## src/rtl/data_pattern_source.sv

```systemverilog
// Burst pattern source (counter / Galois LFSR / constant / zero) for a ready/valid stream.
// Optional embedded properties: define DATA_PATTERN_SOURCE_ASSERT_EN.
module data_pattern_source #(
    parameter int unsigned       DATA_W    = 16,
    parameter int unsigned       LEN_W     = 16,
    parameter logic [DATA_W-1:0] LFSR_TAPS = 16'hB400
) (
    input  logic              clk,
    input  logic              reset,
    input  logic              start,
    input  logic [1:0]        mode,
    input  logic [DATA_W-1:0] seed,
    input  logic [LEN_W-1:0]  burst_len,
    output logic [DATA_W-1:0] data,
    output logic              valid,
    input  logic              ready,
    output logic              busy,
    output logic              done
);

    typedef enum logic [1:0] {StIdle, StRun, StDone} state_e;
    typedef enum logic [1:0] {ModeCount, ModeLfsr, ModeConst, ModeZero} mode_e;

    state_e            state_q, state_d;
    mode_e             mode_q, mode_d;
    logic [DATA_W-1:0] data_q, data_d;
    logic [LEN_W-1:0]  len_q, len_d;
    logic [LEN_W-1:0]  cnt_q, cnt_d;
    logic [DATA_W-1:0] first_word;
    logic [DATA_W-1:0] next_word;

    always_comb begin
        first_word = '0;
        unique case (mode_e'(mode))
            ModeCount: first_word = seed;
            ModeLfsr:  first_word = (seed == '0) ? DATA_W'(1) : seed;
            ModeConst: first_word = seed;
            ModeZero:  first_word = '0;
            default:   first_word = '0;
        endcase
    end

    always_comb begin
        next_word = data_q;
        unique case (mode_q)
            ModeCount: next_word = data_q + DATA_W'(1);
            ModeLfsr:  next_word = (data_q >> 1) ^ (data_q[0] ? LFSR_TAPS : '0);
            ModeConst: next_word = data_q;
            ModeZero:  next_word = data_q;
            default:   next_word = data_q;
        endcase
    end

    always_comb begin
        state_d = state_q;
        mode_d  = mode_q;
        data_d  = data_q;
        len_d   = len_q;
        cnt_d   = cnt_q;
        unique case (state_q)
            StIdle: begin
                if (start) begin
                    if (burst_len != '0) begin
                        state_d = StRun;
                        mode_d  = mode_e'(mode);
                        len_d   = burst_len;
                        cnt_d   = '0;
                        data_d  = first_word;
                    end else begin
                        state_d = StDone;
                    end
                end
            end
            StRun: begin
                // valid is always high in RUN, so ready alone marks a handshake
                if (ready) begin
                    if (cnt_q == len_q - LEN_W'(1)) begin
                        state_d = StDone;
                        cnt_d   = '0;
                    end else begin
                        data_d = next_word;
                        cnt_d  = cnt_q + LEN_W'(1);
                    end
                end
            end
            StDone: state_d = StIdle;
            default: state_d = StIdle;
        endcase
    end

    always_ff @(posedge clk or posedge reset) begin
        if (reset) begin
            state_q <= StIdle;
            mode_q  <= ModeCount;
            data_q  <= '0;
            len_q   <= '0;
            cnt_q   <= '0;
        end else begin
            state_q <= state_d;
            mode_q  <= mode_d;
            data_q  <= data_d;
            len_q   <= len_d;
            cnt_q   <= cnt_d;
        end
    end

    // Outputs are gated by reset directly so data reads zero in the same instant reset rises.
    assign valid = (state_q == StRun) && !reset;
    assign busy  = (state_q == StRun) && !reset;
    assign done  = (state_q == StDone) && !reset;
    assign data  = valid ? data_q : '0;

`ifdef DATA_PATTERN_SOURCE_ASSERT_EN
    p_reset_data_zero: assert property (@(posedge clk) $rose(reset) |-> data == '0)
        else $error("p_reset_data_zero");

    p_hold_under_backpressure: assert property (@(posedge clk) disable iff (reset)
        valid && !ready |=> $stable(data) && valid)
        else $error("p_hold_under_backpressure");

    p_done_single_cycle: assert property (@(posedge clk) disable iff (reset)
        done |=> !done)
        else $error("p_done_single_cycle");

    p_valid_only_when_busy: assert property (@(posedge clk) disable iff (reset)
        !busy |-> !valid)
        else $error("p_valid_only_when_busy");
`endif

endmodule
```

## config.mk

```make
export PLATFORM = asap7
export DESIGN_NAME = data_pattern_source
export DESIGN_NICKNAME = d
export VERILOG_FILES = /design/src/rtl/data_pattern_source.sv
export SDC_FILE = /design/constraint.sdc
export NUM_CORES = 1
export LEC_CHECK = 0
export ABC_AREA = 1
export BUFFER_PORTS_ARGS = -buffer_cell BUFx2_ASAP7_75t_R
export CELL_PAD_IN_SITES_DETAIL_PLACEMENT = 0
export CELL_PAD_IN_SITES_GLOBAL_PLACEMENT = 1
export CORE_MARGIN = 1
export CORE_UTILIZATION = 30
export CORNER = BC
export CTS_CLUSTER_DIAMETER = 15
export DETAILED_ROUTE_END_ITERATION = 7
export HOLD_SLACK_MARGIN = 2.0
export PLACE_DENSITY_LB_ADDON = 0.1
export SYNTH_ARGS = -nofsm -noshare
export SYNTH_HDL_FRONTEND = slang
export SYNTH_SLANG_ARGS = --single-unit
```

## constraint.sdc

```tcl
# times in ps, capacitances in fF
create_clock -name clk -period 610 [get_ports clk]
set_input_delay 61 -clock clk [delete_from_list [all_inputs] [get_ports clk]]
set_output_delay 61 -clock clk [all_outputs]
set_load 1 [all_outputs]
```

Yosys cells after proc, flatten, opt, wreduce, memory -nomap -nowiden
Cells that the tools add are included.
Word-level totals
  register bits after elaboration: 52
  input port bits: 38
Cells by class
  add/subtract/negate cells: 3
  equal/unequal tests: 15
  multiplexer cells: 20
  bitwise logic cells: 1
  reduce and logical (&&, ||, !) cells: 15
Operators with widths (number)
  two-way mux 16 bit: 11
  case mux 16 bit (2 select lines): 3
  case mux 16 bit (3 select lines): 1
  adder 16 x 1 -> 16 bit (second input constant): 2
  equality test 16 bit: 1
  zero test 16 bit: 1
  nonzero test 16 bit: 1
  subtractor 16 x 1 -> 16 bit (second input constant): 1
  bitwise XOR 15 x 16 -> 16 bit: 1
  inequality test 2 bit (second input constant): 6
  equality test 2 bit (second input constant): 5
  two-way mux 2 bit: 4
  equality test 2 x 1 -> 1 bit (second input constant): 3
  zero test 2 bit: 3
  AND reduction 3 bit: 2
  AND reduction 6 bit: 1
  case mux 2 bit (2 select lines): 1
  AND reduction 4 bit: 1
  OR reduction 2 bit: 2
  logical AND 1 bit: 2
  nonzero test 2 bit: 1
  zero test 1 bit: 1

Longest topological paths before layout
Gate-level depths: netlist of run 1.
  depth in word-level cells: 6
  gate-level depth with buffers: 16

Worst setup path after synthesis of run 1
No wires, ideal clock.
  kind: register -> register
  start: register len_q[0]
  end: register data_q[10]
  arrival time: 280.6 ps
  setup slack: 314.5 ps
  cell stages (with the launch flop): 16
  buffers on the path: 2
  clock period less this slack: 295.5 ps
  cells stage by stage: DFFASRHQNx1 NAND2x2 NOR2x2 NAND2x2 INVx4 NAND3x2 OAI21x1 NAND2x1 NOR2x1 NAND2x1 OAI21x1 BUFx6f NAND2x2 BUFx12f NAND2x2 NAND2x2
On the way
  cells in the longest elaborated chain, start to end: 4
Ends and longest elaborated chain
  start: declaration: RTL line 27  | logic [LEN_W-1:0] len_q, len_d;
  start signal: assignment: RTL line 102  | len_q <= len_d;
  subtractor 16 x 1 -> 16 bit: RTL line 77  | if (cnt_q == len_q - LEN_W'(1)) begin
  equality test 16 bit: RTL line 77
  inequality test 2 bit (no source line)
  AND reduction 6 bit (no source line)
  end signal: assignment: RTL line 101  | data_q <= data_d;
  end: declaration: RTL line 26  | logic [DATA_W-1:0] data_q, data_d;
No other way between the ends.
A chain may end at the register's enable or synchronous reset.

Worst setup path after layout of run 1
  start: register state_q[1]
  end: register data_q[15]
On the way
  cells in the longest elaborated chain, start to end: 3
  elaborated cells on any way between the ends: 10
Ends and longest elaborated chain
  start: declaration: RTL line 24  | state_e state_q, state_d;
  start signal: assignment: RTL line 93  | state_q <= StIdle;
  start signal: assignment: RTL line 99  | state_q <= state_d;
  equality test 2 x 1 -> 1 bit / zero test 2 bit (equally long branches): RTL line 60  | unique case (state_q)
  inequality test 2 bit (no source line) / nonzero test 2 bit (equally long branches)
  AND reduction 6 bit (no source line)
Several ways; a longest one is shown, not always the timed one.

==> run metrics, run 1 <==
Rows=54; CTS Sinks=52; M3 wire len=661 um; sequential share of the synthesized area=29.9%; post-DR wirelength/cell=2.03 um; crit end category=flop; DP HPWL=1.15 mm; grt ovf=0; slowest CP cell=NAND2x2; post-synthesis cell count=526; Initial Util=30.6%; worst hold path type=in -> reg; worst reg-to-reg path cell count=12; status=finished, final reports clean; Final nets=659; Worst path depth=12; most common cell after layout, fill and taps aside=INVx1; CP Launch Type=flop; drt pass-1 iters=3; post-route cell area=74.4 um^2; final critical-path share of the clock period=70.7%; R2R Path Start=state_q[1]; CP required=642 ps; VDD IR max=2.35 mV; Max-Cap Viols=0; WHS Path Cells=2; Rel. slew slack=27.6%; post-cts sizing count=0; Crit path max-delay family=simple AND/OR/NAND/NOR gates; TritonCTS clock tree=done; core area=215 um^2; I/O Buffers=56; Clock Latency Late Sink=45 ps; layout cell share with drive strength beyond 1=24.4%; final hold vios=0; ANT nets after route=0; Avg Cell Area, Syn=0.125 um^2; crit path max fanout=28; M4 wire length=72 um; critical-path cell list=INVx1 -> NOR2x1 -> BUFx3 -> INVx2 -> OA21x2 -> AND2x2 -> NAND2x1 -> NOR2x1 -> OAI21x1 -> NAND2x2 -> NAND2x1 -> NAND2x1; max incr delay on CP=87 ps; critical path class=reg -> reg; Syn. warnings=1; beginning of the critical path=state_q[1]; root buffer cell=BUFx4; fmax=2320 MHz; synth unique cells=32; most used cell, CP=NAND2x1; remaining routing DRC violations=0; post-CTS setup buffers=0; Setup TNS=0 ps; largest net degree at the start of global routing=71; # setup viols final=0; Initial DRC Count=87; vias=4661; H-tree Lvls=2; Worst Path Arrival=463 ps; PD cells=12600 mW/mm^2; static leakage=38.6 nW; worst path bufs/invs=3; first-pass GRT wire length=2.35 mm; Num CTS Buffers=5; Worst Skew=2.98 ps; Die ar.=283 um^2; Syn Std Cell Area=65.8 um^2; drt total wl=1.48 mm; clock tree buffer depth=2; M2 Routed Length=706 um; Worst-Margin Slew=232 ps; Placement Cell Area=73.6 um^2; Clk pin slew, worst setup/hold paths=22 ps; # hold bufs at CTS=0; via/cell ratio=6.38; Hold Crit Start=burst_len[11]; Synth-to-Final Area Change=13.0%; GP Congestion=0.543; Die Y=16.8 um; Total GRT Usage=6.59%; max-slew violations=0; Yosys reg bits=52; I/O pin cnt=57; vias in the first global route=4492; Die X=16.8 um; setup repair after global routing missed its margin=false; most frequent cells in the layout=INVx1, NAND2x1, BUFx2, DFFASRHQNx1, TIEHIx1; post-layout minimum cycle time=431 ps; Antenna Cells=0
## kinds of logic after synthesis
logic type | count (synthesis) | share of synthesized area (%)
XOR/XNOR | 20 | 4.92
buffers and inverters | 94 | 7.82
AO/OA/AOI/OAI | 120 | 19.5
AND/OR/NAND/NOR | 239 | 37.7
other | 1 | 0.0664
flip-flops | 52 | 29.9
## path summary, 6_finish.rpt
path,to,slack (ps)
worst max-delay path,data_q[15],179
min in group asynchronous,data_q[6],63
worst max register to register,data_q[15],179
max in group asynchronous,len_q[1],498
worst min register to register,state_q[0],48
worst min-delay path,len_q[11],27
## power by group
group | internal [mW] | switching (mW) | total [mW] | leakage, nW
sequential | 0.176 | 0.0623 | 0.238 | 5.70
clock | 0.0313 | 0.0413 | 0.0726 | 0.620
combinational | 0.241 | 0.383 | 0.624 | 32.3
## per-stage QoR
step | setup WS, ps | util (%) | power (mW) | std cells | hold WS [ps]
after floorplan | 314 | - | 0.814 | 577 | 44.3
after global placement | 184 | 34.2 | 0.869 | 722 | 46.1
after detailed placement | 179 | 34.2 | 0.871 | 722 | 47.8
after CTS | 174 | 34.6 | 0.944 | 730 | 25.4
after global routing | 156 | 34.6 | 0.981 | 730 | 24.7
final | 179 | 34.6 | 0.935 | 730 | 27.3
## state kept, by name (all words and copies together) (netlist names)
register  cells
cnt_q        16
data_q       16
len_q        16
mode_q        2
state_q       2
## worst register-to-register path, delay by kind of cell (launching register included)
| family | cells | stage delay [ps] |
|---|---|---|
| and+or+nand+nor | 7 | 203 |
| DFF | 1 | 51 |
| AOI/OAI and AO/OA | 2 | 90 |
| buffers and inverters | 3 | 76 |
## synthesized netlist by cell type
master       instances  area [um^2]
INVx2                1       0.0583
AND3x1              41         3.59
NAND3x1             22         3.53
NAND2x2             24         3.50
NAND2x1             64         5.60
AND2x2              18         1.57
AND4x1               5        0.510
AO32x1               5        0.583
BUFx3                2        0.175
OR4x1                6        0.612
DFFASRHQNx1         52         19.7
XNOR2x2              5        0.802
XOR2x2              13         2.08
BUFx12f              1        0.262
INVx1               71         3.11
OAI21x1             27         3.15
BUFx2               16         1.17
INVx4                1       0.0875
OAI22x1              4        0.583
AND5x1               1        0.117
AOI21x1             22         2.57
NOR2x2               3        0.437
TIEHIx1              1       0.0437
AO21x1              39         3.41
BUFx6f               2        0.292
NOR2x1              49         4.29
AOI211x1             2        0.350
OA21x2              19         1.94
AO22x1               2        0.262
NOR3x1               5        0.802
XOR2x1               2        0.350
NAND3x2              1        0.292
## routing by layer
metal | track usage (%) | part of all wire (%)
M2 | 17.2 | 48
M3 | 11.8 | 45
M4 | 1.57 | 4.9
M5 | 1.73 | 2.8
M6 | 0 | 0
M7 | 0 | 0
## area by class of cell
type                    count  area (um^2)
inverters                  73         3.27
repair buffers             58         4.26
clock buffers               8        0.831
well taps                 108         3.15
tie cells                  52         2.27
flip-flops and latches     52         19.7
fillers                  1106          141
multi-input cells         379         40.9
No activity file was read; power rests on OpenSTA's default activity.
==> run 2, diff against run 1 <==
- clock period: 610 -> 449 ps (I/O delays scaled with it)
==> run 2 against run 1 <==
Compared with the run above:
- critical endpoint is now cnt_q[9]
- wire length grew 2.0%
- worst hold slack lost 16 ps
- first-iteration DRC count shrank 39%
- core utilization grew 0.12 points
- clock skew grew 0.61 ps
- non-clock buffer count grew 3
==> run metrics, run 2 (synthesis gave the netlist of run 1 again) <==
status=finished, final reports clean; Worst-Margin Slew=169 ps; final hold vios=0; H-tree Lvls=2; post-DR wirelength/cell=2.06 um; Fill cells=1097; vias in the first global route=4541; max-slew violations=0; Sw Ratio=52.2%; PD cells=17100 mW/mm^2; clock tree buffer depth=2; Clock Latency Late Sink=45 ps; Worst Path Arrival=383 ps; vias=4810; Max-Cap Viols=0; crit path max fanout=13; setup repair after global routing missed its margin=false; Setup TNS=0 ps; max incr delay on CP=69 ps; via/cell ratio=6.57; WHS Path Cells=2; worst path bufs/invs=3; Final nets=662; first-pass GRT wire length=2.39 mm; FF-to-FF End=cnt_q[9]; Hold EP=len_q[13]; layout cell share with drive strength beyond 1=24.7%; post-layout minimum cycle time=350 ps; ANT nets after route=0; Crit path max-delay family=simple AND/OR/NAND/NOR gates; grt ovf=0; static leakage=38.9 nW; crit end category=flop; # hold bufs at CTS=0; Num CTS Buffers=5; remaining routing DRC violations=0; CTS Sinks=52; Rel. slew slack=47.0%; post-CTS setup buffers=0; P_sw=0.665 mW; critical path class=reg -> reg; VDD IR max=4.61 mV; core area=215 um^2; Internal=0.608 mW; I/O Buffers=56; multi-input combinational cell area=40.9 um^2; final critical-path share of the clock period=78.0%; most frequent cells in the layout=INVx1, NAND2x1, BUFx2, DFFASRHQNx1, TIEHIx1; FF+latch area=19.7 um^2; Clk pin slew, worst setup/hold paths=23 ps; Initial DRC Count=53; drt pass-1 iters=3; fmax=2850 MHz; Synth-to-Final Area Change=13.4%; Hold Crit Start=burst_len[13]; worst hold path type=in -> reg; post-cts sizing count=0; GP Congestion=0.550; root buffer cell=BUFx4; Worst Skew=3.60 ps; most common cell after layout, fill and taps aside=INVx1; slowest CP cell=DFFASRHQNx1; Sequential Power Share=25.3%; DP HPWL=1.16 mm; drt total wl=1.51 mm; worst reg-to-reg path cell count=13; reg2reg setup slack=99 ps; Die ar.=283 um^2; final core utilization=34.7%; critical-path cell list=NAND2x2 -> NOR2x2 -> NAND2x2 -> INVx4 -> NAND3x2 -> OAI21x1 -> NAND2x1 -> NOR2x1 -> NAND2x1 -> INVx1 -> AOI21x1 -> INVx1 -> AOI21x1; R2R Path Start=len_q[1]; Initial Util=30.6%; Clk pwr share=8.1%; biggest regs=cnt_q (16), data_q (16), len_q (16); TritonCTS clock tree=done; Antenna Cells=0; Total GRT Usage=6.66%; Rows=54; # setup viols final=0; Die Y=16.8 um; I/O pin cnt=57; CP Launch Type=flop; CP required=481 ps; Logic pwr share=66.5%; Die X=16.8 um; largest net degree at the start of global routing=53
[run 2: changes by cell type in the layout (fill, tap and decap cells not counted)]
cell,previous run,this run
BUFx12,0,1
BUFx2,58,57
BUFx3,2,5
BUFx8,1,0
[run 2: power groups by stage]
stage               registers (mW)  clock network [mW]  logic (mW)
finish                       0.323               0.104       0.847
global route                 0.329               0.111       0.895
CTS                          0.324               0.106       0.856
detailed placement           0.329                   0       0.855
global placement             0.329                   0       0.853
floorplan                    0.312                   0       0.793
[run 2: worst register-to-register path: cells and delay by family, from the launching register on]
family	cells	stage delay, ps
AND/OR/NAND/NOR	7	133
AO/OA/AOI/OAI	3	66
buffers and inverters	3	69
flip-flops	1	69
[run 2: final cells by class]
type / instances / area share, %
repair buffers: 61 / 6.05
clock buffers: 7 / 1.09
multi-input cells: 379 / 54.8
flip-flops and latches: 52 / 26.4
inverters: 73 / 4.37
tie cells: 52 / 3.05
well taps: 108 / 4.22
[run 2: metrics by stage]
stage	hold WS, ps	area (um^2)	cells	power (mW)	worst slack [ps]
after global routing	7.61	74.7	732	1.34	81.7
final	10.9	74.7	732	1.27	98.6
after CTS	9.22	74.7	732	1.29	99.9
after global placement	45.9	73.8	725	1.18	104
after detailed placement	46.3	73.8	725	1.18	99.8
after floorplan	44.3	68.1	577	1.11	153
[run 2: worst max path at each step]
stage / startpoint / end / slack [ps] / cells past startpoint
after floorplan: len_q[0] / data_q[10] / 153 / 15
after global placement: len_q[1] / cnt_q[9] / 104 / 13
after detailed placement: len_q[1] / cnt_q[9] / 100 / 13
after CTS: len_q[1] / cnt_q[9] / 100 / 13
after global routing: len_q[1] / cnt_q[9] / 82 / 13
final: len_q[1] / cnt_q[9] / 99 / 13
[run 2: metal layers]
metal  up-vias  routed length, um  GRT usage (%)
M1        1855                  -              -
M2        2754                726           17.1
M3         162                680           12.2
M4          39                 62           1.56
M5           0                 42           1.69
M6           0                  0              0
M7           -                  0              0
==> run 3, diff against run 2 <==
- ABC_AREA: 1 -> 0
- clock period: 449 -> 290 ps (I/O delays scaled with it)
==> run 3 against run 2 <==
Compared with the run above:
- worst setup slack lost 91 ps
- clock-buffer cell count shrank 1
- non-clock buffer count grew 53
- die area shrank 12%
- clock skew shrank 0.38 ps
- highest routed layer unchanged
==> run metrics, run 3 <==
status=finished, final reports clean; VDD IR max=5.45 mV; worst path bufs/invs=1; CP required=333 ps; Main synth FF type=DFFASRHQNx1; Antenna Cells=0; vias in the first global route=4384; sequential share of the synthesized area=34.5%; synth unique cells=35; Clock Latency Late Sink=46 ps; Post-Place Cells=641; Area contributors post-synth=DFFASRHQNx1, XNOR2x2, AND3x1; Num CTS Buffers=5; async set or reset register ratio after synthesis=100%; Sw Ratio=42.0%; vias=4487; # setup viols final=0; P_sw=0.741 mW; remaining routing DRC violations=0; synth cell count leaders=DFFASRHQNx1, AND3x1, INVx1, NAND2x1, NOR2x1; Logic pwr share=63.2%; Final Non-Filler Cells=671; PD cells=25200 mW/mm^2; Setup TNS=0 ps; Fill cells=989; slowest CP cell=DFFASRHQNx1; max-slew violations=0; final core utilization=37.7%; post-DR wirelength/cell=2.15 um; Fin Hold WS=7.54 ps; most frequent cells in the layout=BUFx2, DFFASRHQNx1, TIEHIx1, BUFx3; area leader, netlist=DFFASRHQNx1; Syn. warnings=1; Rel. slew slack=54.8%; Initial DRC Count=83; critical path class=reg -> reg; post-cts sizing count=0; Max-Cap Viols=0; grt ovf=0; post-CTS setup buffers=0; Syn Std Cell Area=57.1 um^2; Die Y=15.8 um; layout cell share with drive strength beyond 1=40.1%; core area=186 um^2; GP Congestion=0.559; post-route cell area=70.1 um^2; root buffer cell=BUFx4; Die X=15.8 um; Worst-Margin Slew=145 ps; FF+latch area=19.7 um^2; max incr delay on CP=46 ps; multi-input combinational cell area=34.0 um^2; Rows=50; biggest regs=cnt_q (16), data_q (16), len_q (16); Crit path max-delay family=simple AND/OR/NAND/NOR gates; fmax=3540 MHz; Final nets=608; CP Launch Type=flop; # hold bufs at CTS=22; crit path max fanout=16; worst hold path type=in -> reg; Die ar.=250 um^2; final worst setup slack=7.20 ps; Worst Skew=3.22 ps; via/cell ratio=6.69; CTS Sinks=52; final critical-path share of the clock period=97.5%; post-layout minimum cycle time=283 ps; setup repair after global routing missed its margin=false; critical-path cell list=AND4x2 -> AND4x1 -> XNOR2x2 -> OA211x2 -> NOR2x1 -> AND5x2 -> OAI21x1 -> BUFx3 -> AO21x2; Avg Cell Area, Syn=0.136 um^2; H-tree Lvls=2; TritonCTS clock tree=done; Yosys reg bits=52; Sequential Power Share=27.5%; ANT nets after route=0; largest net degree at the start of global routing=53; Synth-to-Final Area Change=22.7%; clock tree buffer depth=2; final hold vios=0; crit end category=flop; worst slack, placed=11.7 ps; Worst Path Arrival=326 ps; Total GRT Usage=7.16%; Final Power=1.76 mW; I/O Buffers=56; Placement Cell Area=67.6 um^2; static leakage=37.1 nW; DP HPWL=1.09 mm; most common cell after layout, fill and taps aside=BUFx2; I/O pin cnt=57; drt total wl=1.44 mm; drt pass-1 iters=3; count leader, synth=DFFASRHQNx1; Synth top area share=34.5%; Clk pwr share=9.3%; Clk pin slew, worst setup/hold paths=23 ps; Initial Util=30.7%; Internal=1.02 mW; first-pass GRT wire length=2.26 mm; post-synthesis cell count=421
-- run 3: power by group through the flow --
stage / sequential (mW) / clock (mW) / combinational (mW)
3_5_place_dp: 0.495 / 0 / 1.11
2_1_floorplan: 0.508 / 0 / 0.899
5_1_grt: 0.494 / 0.174 / 1.17
6_report: 0.485 / 0.164 / 1.11
4_1_cts: 0.487 / 0.166 / 1.12
3_3_place_gp: 0.494 / 0 / 1.11
-- run 3: logic make-up (layout without fill, tap and decap cells) --
logic type,after synthesis,count (layout),synth area share [%]
simple gates,168,168,28.5
flops,52,52,34.5
compound gates,111,111,21.5
buf+inv,55,154,5.90
xor+xnor,34,34,9.55
other cells,1,52,0.0766
-- run 3: tightest hold or removal path, cell delays in order --
cell and delay, ps:
BUFx2 12, AO32x1 13, AO21x1 14
-- run 3: layout make-up --
cell class	instances	share of cell area [%]
inverters	32	2.00
well taps	100	4.16
clock inverters	2	0.229
flip-flops and latches	52	28.1
tie cells	52	3.25
clock buffers	6	1.06
repair buffers	114	12.7
multi-input cells	313	48.5
-- run 3: final timing paths --
| check | slack (ps) | to | cells past startpoint | from |
|---|---|---|---|---|
| max | 7 | data_q[9] | 9 | len_q[6] |
| min | 8 | data_q[10] | 3 | seed[10] |
| min reg2reg | 49 | state_q[0] | 1 | state_q[0] |
| max in group asynchronous | 239 | len_q[9] | 3 | reset |
| max reg2reg | 7 | data_q[9] | 9 | len_q[6] |
| min in group asynchronous | 19 | state_q[0] | 3 | reset |
-- run 3: layer usage --
metal	global-route usage [%]	routed length, um	vias up
M7	0	0	-
M6	0	0	0
M5	1.67	41	0
M4	1.67	72	38
M3	15.7	748	146
M2	15.5	579	2564
M1	-	-	1739
